## config.mk

```make
export PLATFORM = asap7
export DESIGN_NAME = conware_gen_ctrl
export DESIGN_NICKNAME = d
export VERILOG_FILES = /design/src/rtl/conware_gen_ctrl.sv
export SDC_FILE = /design/constraint.sdc
export NUM_CORES = 1
export LEC_CHECK = 0
export BUFFER_PORTS_ARGS = -buffer_cell BUFx2_ASAP7_75t_R
export CORE_UTILIZATION = 50
export CORNER = BC
export DETAILED_ROUTE_END_ITERATION = 7
export GPL_TIMING_DRIVEN = 0
export PLACE_DENSITY_LB_ADDON = 0.3
export SLEW_MARGIN = 5
export SYNTH_ARGS = -nofsm -noshare
export SYNTH_HDL_FRONTEND = slang
export SYNTH_SLANG_ARGS = --single-unit
```

## constraint.sdc

```tcl
# times in ps, capacitances in fF
create_clock -name ACLK -period 420 [get_ports ACLK]
set_input_delay 42 -clock ACLK [delete_from_list [all_inputs] [get_ports ACLK]]
set_output_delay 42 -clock ACLK [all_outputs]
set_load 0.5 [all_outputs]
```

## src/rtl/conware_gen_ctrl.sv

```systemverilog
// Generation sequencer for a streaming cell-update core: gates the core's input and
// output handshakes per frame, counts generations and marks the last beat of each frame.
module conware_gen_ctrl #(
    parameter int WIDTH = 8,
    parameter int CNT_W = 16
) (
    input  logic             ACLK,
    input  logic             ARESET,
    input  logic             start,
    input  logic             abort,
    input  logic [CNT_W-1:0] cfg_rows,
    input  logic [CNT_W-1:0] cfg_gens,
    input  logic             in_beat,
    input  logic             out_beat,
    output logic             in_en,
    output logic             out_en,
    output logic             frame_last,
    output logic             busy,
    output logic             done,
    output logic             aborted,
    output logic [CNT_W-1:0] gen_count
);

    // state  | meaning
    // IDLE   | waiting for start
    // STREAM | input and output beats of the current generation enabled
    // DRAIN  | all input beats taken, waiting for the remaining output beats
    // DONE   | one-cycle completion pulse
    typedef enum logic [1:0] {IDLE, STREAM, DRAIN, DONE} state_t;

    state_t           state;
    logic [31:0]      total;
    logic [31:0]      in_cnt;
    logic [31:0]      out_cnt;
    logic [CNT_W-1:0] gens_cfg;

    logic [31:0]      in_cnt_nxt;
    logic [31:0]      out_cnt_nxt;
    logic [CNT_W-1:0] gen_nxt;

    // Outputs are decoded from registered state/counters only, so reset clears them at once.
    assign in_en      = (state == STREAM) && (in_cnt < total);
    assign out_en     = ((state == STREAM) || (state == DRAIN)) && (out_cnt < total);
    assign frame_last = out_en && (out_cnt == total - 32'd1);
    assign busy       = (state != IDLE);
    assign done       = (state == DONE);

    assign in_cnt_nxt  = in_cnt + {31'd0, (in_beat && in_en)};
    assign out_cnt_nxt = out_cnt + {31'd0, (out_beat && out_en)};
    assign gen_nxt     = gen_count + {{(CNT_W-1){1'b0}}, 1'b1};

    always_ff @(posedge ACLK or posedge ARESET) begin
        if (ARESET) begin
            state     <= IDLE;
            total     <= 32'd0;
            in_cnt    <= 32'd0;
            out_cnt   <= 32'd0;
            gens_cfg  <= '0;
            gen_count <= '0;
            aborted   <= 1'b0;
        end else begin
            case (state)
                IDLE: begin
                    if (start) begin
                        total     <= 32'(cfg_rows) * 32'(WIDTH);
                        gens_cfg  <= cfg_gens;
                        in_cnt    <= 32'd0;
                        out_cnt   <= 32'd0;
                        gen_count <= '0;
                        aborted   <= 1'b0;
                        if ((cfg_rows == '0) || (cfg_gens == '0))
                            state <= DONE;
                        else
                            state <= STREAM;
                    end
                end
                STREAM, DRAIN: begin
                    if (abort) begin
                        state   <= IDLE;
                        in_cnt  <= 32'd0;
                        out_cnt <= 32'd0;
                        aborted <= 1'b1;
                    end else if (out_cnt_nxt == total) begin
                        // Frame fully emitted: close this generation and maybe start the next.
                        gen_count <= gen_nxt;
                        in_cnt    <= 32'd0;
                        out_cnt   <= 32'd0;
                        state     <= (gen_nxt < gens_cfg) ? STREAM : DONE;
                    end else begin
                        in_cnt  <= in_cnt_nxt;
                        out_cnt <= out_cnt_nxt;
                        if (in_cnt_nxt == total)
                            state <= DRAIN;
                    end
                end
                DONE: begin
                    state <= IDLE;
                end
                default: begin
                    state <= IDLE;
                end
            endcase
        end
    end

endmodule

```

Word-level counts from Yosys, hierarchy flattened

Cells that the tools add are included.
W data, S select, Z words.

Add/sub/neg operators: 4
Divide/modulo/power cells: 0
Shift-type cells: 0
Reductions and logical operators: 18
$mul: 0
Bitwise gates (word level): 0
Order comparisons: 3
Equal/unequal tests: 11
Muxes and demuxes: 21

Operators with widths:

| operator                | count |
|---|---|
| $mux W32                | 5 |
| $pmux W32 S2            | 2 |
| $add A32 B1 Y32         | 2 |
| $eq A32 B19 Y1          | 2 |
| $lt A32 B19 Y1          | 2 |
| $mux W16                | 3 |
| $eq A32 B32 Y1          | 1 |
| $logic_not A16 Y1       | 2 |
| $pmux W16 S2            | 1 |
| $sub A19 B1 Y20 const B | 1 |
| $add A16 B1 Y16 const B | 1 |
| $lt A16 B16 Y1          | 1 |
| $mux W2                 | 6 |
| $ne A2 B2 Y1 const B    | 4 |
| $pmux W2 S3             | 1 |
| $reduce_and A2 Y1       | 3 |
| $logic_and A1 B1 Y1     | 5 |
| $eq A2 B2 Y1 const B    | 2 |
| $ne A4 B4 Y1 const B    | 1 |
| $reduce_and A4 Y1       | 1 |
| $reduce_bool A2 Y1      | 2 |
| $reduce_and A3 Y1       | 1 |
| $eq A2 B1 Y1 const B    | 1 |
| $logic_not A2 Y1        | 1 |
| 4 further kinds         | 6 |

Latch bits: 0
Bits in writable memories: 0
Input port bits: 38
Memories kept: 0
Bits in read-only memories: 0
Flip-flop bits (word level): 115

Depth between registers and ports, before layout

Gate-level depths: netlist of the first run.

Depth after elaboration: 9
Depth in mapped cells: 16
Gate-level depth less buffers: 13

Worst setup path after synthesis of the first run

Ideal clock, no wire load.

Path type: reg-to-reg
From: reg out_cnt[4]
To: reg out_cnt[18]
Setup slack: 29.6 ps
Arrival time: 383.5 ps
Buffers on the path: 4
Setup time: 6.9 ps
Stages on the path, launching flop included: 16
Period minus slack after synthesis: 390.4 ps
Required time: 413.1 ps
Cells stage by stage: DFFASRHQNx1 > BUFx4f > OR5x1 > OR5x1 > OR4x1 > OR4x1 > BUFx6f > OR3x1 > OAI21x1 > AND4x1 > AND5x2 > OR2x2 > BUFx6f > AND2x4 > BUFx12f > AOI21x1

Word-level cells in the longest chain between the ends: 8

Ends and longest elaborated chain:

| element                | line | RTL |
|---|---|---|
| start, declared        | 34   | `logic [31:0] out_cnt;` |
| start signal, assigned | 91   | `out_cnt <= out_cnt_nxt;` |
| $lt A32 B19 Y1         | 43   | `assign out_en = ((state == STREAM) \|\| (state == DRAIN)) && (out_cnt < total);` |
| $logic_and A1 B1 Y1    | 43   |  |
| $logic_and A1 B1 Y1    | 49   | `assign out_cnt_nxt = out_cnt + {31'd0, (out_beat && out_en)};` |
| $add A32 B1 Y32 *      | 49   |  |
| $eq A32 B19 Y1         | 83   | `end else if (out_cnt_nxt == total) begin` |
| $mux W32 *             | 83   |  |
| $mux W32 *             | 78   | `if (abort) begin` |
| $pmux W32 S2 *         | 62   | `case (state)` |

Mark *: on every way between the ends. The rest lies on a longest branch, timed or not.
A chain may end at the register's enable or synchronous reset.

Worst setup path in the final report of the first run

From: reg total[7]
To: reg gen_count[15]

Word-level cells in the longest chain between the ends: 7

Ends and longest elaborated chain:

| element                       | line | RTL |
|---|---|---|
| start, declared               | 32   | `logic [31:0] total;` |
| start signal, assigned        | 65   | `total <= 32'(cfg_rows) * 32'(WIDTH);` |
| $lt A32 B19 Y1                | 43   |  |
| $logic_and A1 B1 Y1           | 43   |  |
| $logic_and A1 B1 Y1           | 49   |  |
| $add A32 B1 Y32               | 49   |  |
| $eq A32 B19 Y1 *              | 83   |  |
| $ne A2 B2 Y1 (no line) *      | -    |  |
| $reduce_and A4 Y1 (no line) * | -    |  |
| end signal, assigned          | 85   | `gen_count <= gen_nxt;` |
| end, declared                 | 21   | `output logic [CNT_W-1:0] gen_count` |

Marks and branches as above.

==> results of run 1 <==
## sequential cells by signal, summed over array words and instances, names as in the netlist
| register | flops |
|---|---|
| gens_cfg | 16 |
| out_cnt | 32 |
| gen_count | 16 |
| state | 2 |
| aborted | 1 |
| in_cnt | 32 |
| total | 16 |
## synth_stat cells (10+ instances only)
cell | count | share of area
OR3x1 | 31 | 0.022
OR4x1 | 26 | 0.021
DFFASRHQNx1 | 115 | 0.35
AO32x1 | 12 | 0.011
OA211x2 | 21 | 0.020
AO21x1 | 52 | 0.037
OA21x2 | 60 | 0.049
XOR2x2 | 10 | 0.013
OR2x2 | 38 | 0.027
OAI21x1 | 26 | 0.024
BUFx2 | 40 | 0.024
AND2x2 | 41 | 0.029
AND4x1 | 32 | 0.026
NOR2x1 | 41 | 0.029
AND3x1 | 48 | 0.034
INVx1 | 92 | 0.032
AO22x1 | 18 | 0.019
AOI21x1 | 10 | 0.0094
NAND2x1 | 59 | 0.042
XNOR2x2 | 64 | 0.083
## power by group
part / total (mW) / switching, mW / leakage (nW) / internal (mW)
logic: 1.15 / 0.577 / 67.0 / 0.575
registers: 0.471 / 0.0686 / 12.2 / 0.403
clock network: 0.474 / 0.223 / 4.38 / 0.251
total: 2.10 / 0.869 / 83.6 / 1.23
## worst reg2reg max path, delay by kind of cell, from the launching register on
family,cells,stage delay (ps)
and+or+nand+nor,5,132
AOI/OAI and AO/OA,6,124
buffers and inverters,4,74
DFF,1,42
xor gates and xnor gates,1,31
## cells by family after synthesis
family | count (synthesis) | synth area share
buffers and inverters | 140 | 0.06427
AOI/OAI and AO/OA | 232 | 0.2151
other | 1 | 0.0003531
DFF | 115 | 0.3520
adders and majority gates | 3 | 0.003178
xor gates and xnor gates | 74 | 0.09582
and+or+nand+nor | 350 | 0.2693
## through the flow
stage,area [sq um],std cells,TNS (ps)
floorplan,128.8,1029,0
global placement,136.4,1201,-81.49
detailed placement,137.1,1203,-128.9
CTS,146.5,1282,0
global route,147.9,1292,-0.8398
finish,147.9,1292,0
## cell type report
class,instances,area [sq um]
Buffer,48,4.272
Clock inverter,15,2.114
Multi-Input combinational cell,659,72.75
Fill cell,1316,93.06
Tap cell,114,3.324
Timing Repair Buffer,117,9.433
Inverter,92,4.053
Sequential cell,115,43.59
Tie cell,115,5.030
Clock buffer,17,3.368
## worst max path at each step
stage / slack [ps] / from / end
CTS: 0.3 / total[6] / gen_count[15]
global placement: -9 / total[15] / out_cnt[4]
detailed placement: -10 / total[15] / out_cnt[4]
floorplan: 30 / out_cnt[4] / out_cnt[18]
finish: 3 / total[7] / gen_count[15]
global route: -0.8 / total[7] / gen_count[15]
## per-layer routing
layer | wire [um] | global-route usage | up-vias
M2 | 1053 | 0.2620 | 5432
M5 | 67 | 0.02686 | 2
M3 | 1397 | 0.2106 | 648
M1 | - | - | 3598
M6 | 0 | 0 | 0
M7 | 0 | 0 | -
M4 | 315 | 0.02305 | 71
## what timing repair did
action / in CTS / in global routing
cloned: 0 / 1
endpoints found under the setup margin: 39 / 44
setup buffers: 12 / 9
resized for setup: 5 / 20
hold buffers: 35 / 0
endpoints found under the hold margin: 52 / 0
pin swaps: 2 / 2
==> results.yml, run 1 <==
sta:
  final-hold-violation-count: 0
  timing.hold.ws_ps: 3.783
  drv_slew: 0
  rsz0062_at_grt: "yes"
  worstMarginPinSlew_ps: 73.37
  min_period_ps: 417.0
  relSlewSlack: 0.7707
  max_freq_mhz: 2398
  finalClockSkew_ps: 5.356
  setup_viol: 0
  period_share: 0.9929
  fin_ws_ps: 2.990
clock_tree:
  cts_buffers: 17
  ctsLongestPathBuffers: 2
  path_clk_slew_ps: 13
  worstSkewPairLatency_ps: 64
  clock-root-buffer: "BUFx4"
  cts_tree: "done"
  htree_levels: 4
  cts_sinks: 115
finish:
  nNetsFinal: 1203
  n_antenna_cell: 0
  final_cell_mix: "BUFx2, DFFASRHQNx1, TIEHIx1"
  mostFrequentLayoutCell: "BUFx2"
  area_growth_pct: 19.45
  drive_gt1_frac: 0.3990
  utilization: 0.6139
synthesis:
  synthArstFlopShare: 1.000
  synth_ff_type: "DFFASRHQNx1"
  synth_cell_types: 45
  synth_seq_cells: 115
  synth_area_per_cell_sq_um: 0.1354
  syn_area_sq_um: 123.9
  synth_cells: 915
  ys_seq_area_frac: 0.3520
  yosysWarnings: 1
place:
  portBuffers: 58
  preCtsSetupSlack_ps: -10.08
  gp_congestion: 0.6070
  hpwl_mm: 2.099
drt:
  num_vias: 9751
  drc: 0
  drtIter0Drc: 331
  wl_per_cell_um: 2.194
  drt-total-wl_mm: 2.835
  antenna_left: 0
  dr.pass1.iters: 4
  via_per_inst: 7.547
die:
  dieArea_sq_um: 314.6
  rows: 57
  core_sq_um: 241.0
  die_h_um: 17.74
  initial_core_util: 0.5139
  die_w_um: 17.74
  ios: 60
setup_path:
  cp.required_ps: 470
  rrSetupSlack_ps: 3
  worstPathMaxFanout: 10
  regToRegStartpoint: "total[7]"
  reg2reg_to: "gen_count[15]"
  arrival_ps: 467
  slowest_stage: "DFFASRHQNx1"
  crit_chain: "BUFx6f, XNOR2x2, OA211x2, OA31x2, OA21x2, OR4x1, BUFx6f, NAND3x1, AND4x1, OA211x2, AND5x2, BUFx6f, AO21x1, BUFx6f, AND3x1, AO21x1"
  start_kind: "flip-flop"
  worst-path-stages: 16
  endpoint_kind: "flip-flop"
  crit_top_cell: "BUFx6f"
  path_buf_inv: 4
  critPathKind: "reg -> reg"
  critPathTopFamily: "simple AND/OR/NAND/NOR gates"
  r2r_cells: 16
  max_stage_delay_ps: 42
outcome:
  outcome: "complete, no violations"
power:
  peakVddDrop_mv: 5.024
  power_mw: 2.097
  power_density_nw_per_um2: 14180
  power.leakage_nw: 83.62
hold_path:
  hold-path-endpoint: "gens_cfg[5]"
  hold_depth: 3
  min-delay-path-class: "in -> reg"
  min-delay-start: "cfg_gens[5]"
global_route:
  grt_overflow: 0
  grt_first_pass_wirelength_mm: 4.345
  first_global_vias: 8438
  grtUsageTotal: 0.1067
  grt_max_degree: 54
flow_run:
  maxCapViolations: 0
No activity file was read; power rests on OpenSTA's default activity.
==> run 2, diff against run 1 <==
==> constraint.sdc (replaced) <==
# times in ps, capacitances in fF
create_clock -name ACLK -period 420 [get_ports ACLK]
set_input_delay 42 -clock ACLK [delete_from_list [all_inputs] [get_ports ACLK]]
set_output_delay 42 -clock ACLK [all_outputs]
set_load 2 [all_outputs]
==> results.yml, run 2 (synthesized netlist as in run 1, its figures left out) <==
finish:
  reg_top3: "in_cnt x32, out_cnt x32"
  drive_gt1_frac: 0.3990
  final_cell_mix: "BUFx2, DFFASRHQNx1, TIEHIx1"
  nNetsFinal: 1203
  regArea_sq_um: 43.59
  multi_input_area_sq_um: 72.75
  fill_cells: 1316
  mostFrequentLayoutCell: "BUFx2"
  n_antenna_cell: 0
  final_cell_area_sq_um: 147.9
  utilization: 0.6139
  area_growth_pct: 19.45
die:
  dieArea_sq_um: 314.6
  core_sq_um: 241.0
  die_w_um: 17.74
  ios: 60
  die_h_um: 17.74
  rows: 57
  initial_core_util: 0.5139
setup_path:
  critPathTopFamily: "simple AND/OR/NAND/NOR gates"
  path_buf_inv: 4
  crit_chain: "BUFx6f, XNOR2x2, OA211x2, OA31x2, OA21x2, OR4x1, BUFx6f, NAND3x1, AND4x1, OA211x2, AND5x2, BUFx6f, AO21x1, BUFx6f, AND3x1, AO21x1"
  worstPathMaxFanout: 10
  cp.required_ps: 470
  r2r_cells: 16
  arrival_ps: 467
  worst-path-stages: 16
  endpoint_kind: "flip-flop"
  max_stage_delay_ps: 42
  start_kind: "flip-flop"
  slowest_stage: "DFFASRHQNx1"
  critPathKind: "reg -> reg"
  crit_top_cell: "BUFx6f"
drt:
  dr.pass1.iters: 4
  via_per_inst: 7.532
  drtIter0Drc: 331
  num_vias: 9731
  drt-total-wl_mm: 2.832
  antenna_left: 0
  wl_per_cell_um: 2.192
  drc: 0
sta:
  worstMarginPinSlew_ps: 71.78
  max_freq_mhz: 2398
  relSlewSlack: 0.7757
  setup_viol: 0
  min_period_ps: 417.0
  period_share: 0.9928
  drv_slew: 0
  final-hold-violation-count: 0
  rsz0062_at_grt: "yes"
  finalClockSkew_ps: 5.357
clock_tree:
  htree_levels: 4
  cts_sinks: 115
  path_clk_slew_ps: 13
  clock-root-buffer: "BUFx4"
  ctsLongestPathBuffers: 2
  cts_tree: "done"
  cts_buffers: 17
  worstSkewPairLatency_ps: 64
power:
  peakVddDrop_mv: 5.026
  p_int_mw: 1.229
  switching_share: 0.4170
  power.leakage_nw: 83.62
  power_density_nw_per_um2: 14250
  p_seq_frac: 0.224
  switchingPower_mw: 0.8791
  combPwrFrac: 0.552
  pwr-share-clk: 0.225
hold_path:
  min-delay-path-class: "in -> reg"
  hold_depth: 3
place:
  gp_congestion: 0.6070
  placed_area_sq_um: 137.1
  portBuffers: 58
  hpwl_mm: 2.099
global_route:
  grt_overflow: 0
  grt_max_degree: 54
  first_global_vias: 8438
  grt_first_pass_wirelength_mm: 4.345
  grtUsageTotal: 0.1067
outcome:
  outcome: "complete, no violations"
flow_run:
  maxCapViolations: 0
[run 2: cell counts in the layout (fill, tap and decap cells not counted)]
Identical to the previous run, type by type.
[run 2: worst reg2reg max path: cells and delay by family (launching register included)]
| kind | cells | stage delay [ps] |
|---|---|---|
| DFF | 1 | 42 |
| and+or+nand+nor | 5 | 132 |
| xor gates and xnor gates | 1 | 31 |
| buffers and inverters | 4 | 74 |
| AOI/OAI and AO/OA | 6 | 124 |
[run 2: timing repair]
action	in CTS	in global routing
pin swaps	2	3
setup buffers	12	9
setup endpoints to repair	39	44
hold buffers	35	0
gates cloned	0	1
endpoints found under the hold margin	52	0
gates resized for setup	6	19
[run 2: power groups by stage]
stage          combinational (mW)  sequential, mW  clock (mW)
3_5_place_dp                 1.09           0.489           0
3_3_place_gp                 1.08           0.491           0
4_1_cts                      1.13           0.470       0.475
2_1_floorplan               0.944           0.477           0
5_1_grt                      1.20           0.476       0.491
6_report                     1.16           0.471       0.474
[run 2: layout make-up]
class / instances / area share
Sequential cell: 115 / 0.2947
Clock buffer: 17 / 0.02277
Buffer: 48 / 0.02888
Clock inverter: 15 / 0.01429
Multi-Input combinational cell: 659 / 0.4918
Tie cell: 115 / 0.03400
Timing Repair Buffer: 117 / 0.06376
Inverter: 92 / 0.02740
Tap cell: 114 / 0.02247
[run 2: worst paths after layout]
kind | end | start | slack, ps
setup / recovery | gen_count[15] | total[7] | 3
hold / removal | gens_cfg[5] | cfg_gens[5] | 4
hold reg to reg | in_cnt[27] | in_cnt[27] | 40
max in group asynchronous | in_cnt[6] | ARESET | 320
min in group asynchronous | gens_cfg[1] | ARESET | 9
setup reg to reg | gen_count[15] | total[7] | 3
[run 2: routing by layer]
layer / up-vias / wire length [um] / part of all wire / GRT usage
M4: 71 / 319 / 0.11 / 0.02305
M2: 5402 / 1049 / 0.37 / 0.2620
M3: 658 / 1395 / 0.49 / 0.2106
M5: 2 / 67 / 0.024 / 0.02686
M7: - / 0 / 0 / 0
M1: 3598 / - / - / -
M6: 0 / 0 / 0 / 0
[run 2: through the flow]
step	hold slack, ps	worst slack [ps]	instances	TNS, ps	power, mW
2_1_floorplan	37.91	29.65	1029	0	1.421
3_3_place_gp	39.11	-8.815	1201	-81.49	1.571
3_5_place_dp	39.45	-10.08	1203	-128.9	1.577
4_1_cts	2.273	0.2758	1282	0	2.072
5_1_grt	1.327	-0.8398	1292	-0.8398	2.171
6_report	3.784	3.005	1292	0	2.108
==> run 3, diff against run 2 <==
Settings changed: SETUP_SLACK_MARGIN set to 40.0.
==> results.yml, run 3 (synthesized netlist as in run 1, its figures left out) <==
drt:
  via_per_inst: 7.502
  drtIter0Drc: 214
  drt-total-wl_mm: 3.041
  drc: 0
  num_vias: 9992
  antenna_left: 0
  wl_per_cell_um: 2.283
  dr.pass1.iters: 4
place:
  portBuffers: 58
  dp_cells: 1203
  gp_congestion: 0.6264
  hpwl_mm: 2.181
  preCtsSetupSlack_ps: -14.13
die:
  die_h_um: 17.74
  dieArea_sq_um: 314.6
  initial_core_util: 0.5139
  die_w_um: 17.74
  ios: 60
  rows: 57
  core_sq_um: 241.0
finish:
  n_antenna_cell: 0
  drive_gt1_frac: 0.4261
  nNetsFinal: 1243
  mostFrequentLayoutCell: "BUFx2"
  reg_top3: "in_cnt x32, out_cnt x32"
  area_growth_pct: 25.09
  fill_cells: 1210
  layout.cells.non_filler: 1332
  utilization: 0.6428
  final_cell_mix: "BUFx2, DFFASRHQNx1, TIEHIx1"
global_route:
  first_global_vias: 8765
  grt_max_degree: 49
  grtUsageTotal: 0.1148
  grt_overflow: 0
  grt_first_pass_wirelength_mm: 4.629
clock_tree:
  path_clk_slew_ps: 13
  clock-root-buffer: "BUFx4"
  cts_tree: "done"
  worstSkewPairLatency_ps: 64
  cts_buffers: 17
  htree_levels: 4
  ctsLongestPathBuffers: 2
  cts_sinks: 115
setup_path:
  worstPathMaxFanout: 7
  critPathKind: "reg -> reg"
  regToRegStartpoint: "total[3]"
  cp.required_ps: 469
  start_kind: "flip-flop"
  endpoint_kind: "flip-flop"
  crit_start: "total[3]"
  r2r_cells: 16
  arrival_ps: 452
outcome:
  outcome: "complete, no violations"
sta:
  finalClockSkew_ps: 4.306
  period_share: 0.9606
  fin_ws_ps: 16.57
  max_freq_mhz: 2479
  drv_slew: 0
  worstMarginPinSlew_ps: 67.17
  final-hold-violation-count: 0
  timing.hold.ws_ps: 2.160
  min_period_ps: 403.4
  rsz0062_at_grt: "yes"
  relSlewSlack: 0.7901
  setup_viol: 0
power:
  peakVddDrop_mv: 5.457
  power.leakage_nw: 90.10
  power_density_nw_per_um2: 14550
flow_run:
  maxCapViolations: 0
hold_path:
  min-delay-path-class: "in -> async"
run 3: report_power, final:
group          internal (mW)  leakage, nW  total [mW]  switching (mW)
logic                  0.656         73.3        1.29           0.634
registers              0.403         12.2       0.477          0.0745
clock network          0.256         4.54       0.485           0.229
run 3: metal layers:
metal  GRT usage  wire, um
M2        0.2687      1050
M6             0         0
M3        0.2419      1577
M4       0.02182       344
M5       0.02584        69
M7             0         0
run 3: layout make-up:
cell class / count / area (sq um) / area share
buffer: 48 / 4.593 / 0.02964
multi-input combinational: 659 / 73.85 / 0.4767
timing repair buffer: 157 / 13.75 / 0.08874
clock buffer: 17 / 3.368 / 0.02174
inverter: 92 / 4.082 / 0.02635
sequential: 115 / 43.59 / 0.2814
tie: 115 / 5.030 / 0.03247
clock inverter: 15 / 3.339 / 0.02155
tap: 114 / 3.324 / 0.02146
run 3: worst max-delay path, stage by stage (launching register included):
cell	delay, ps
DFFASRHQNx1	51
BUFx3	21
INVx1	26
AOI22x1	15
OA31x2	22
OA21x2	23
OR4x1	31
BUFx6f	18
OR3x1	28
OAI21x1	12
AND4x1	24
AND5x2	32
BUFx3	18
AO21x1	15
BUFx6f	16
AND3x1	18
AO21x1	12
run 3: final timing paths:
kind,to,slack [ps]
max reg2reg,gen_count[15],17
min in group ACLK,gens_cfg[5],5
min reg2reg,out_cnt[20],40
max,gen_count[15],17
max in group asynchronous,in_cnt[2],321
min,gens_cfg[0],2
run 3: timing repair:
item / 4_1_cts / 5_1_grt
hold endpoints to repair: 57 / 0
cloned: 4 / 0
endpoints found under the setup margin: 67 / 67
gates resized for setup: 51 / 18
pin swaps: 18 / 22
setup buffers: 37 / 22
hold buffers: 34 / 0
run 3: per-stage QoR:
step	setup TNS [ps]	instance area, sq um	power, mW
after global placement	-174.3	136.4	1.581
after detailed placement	-258.8	137.1	1.588
final	0	154.9	2.254
after global routing	0	154.9	2.310
after floorplan	0	128.9	1.422
after CTS	0	152.1	2.201
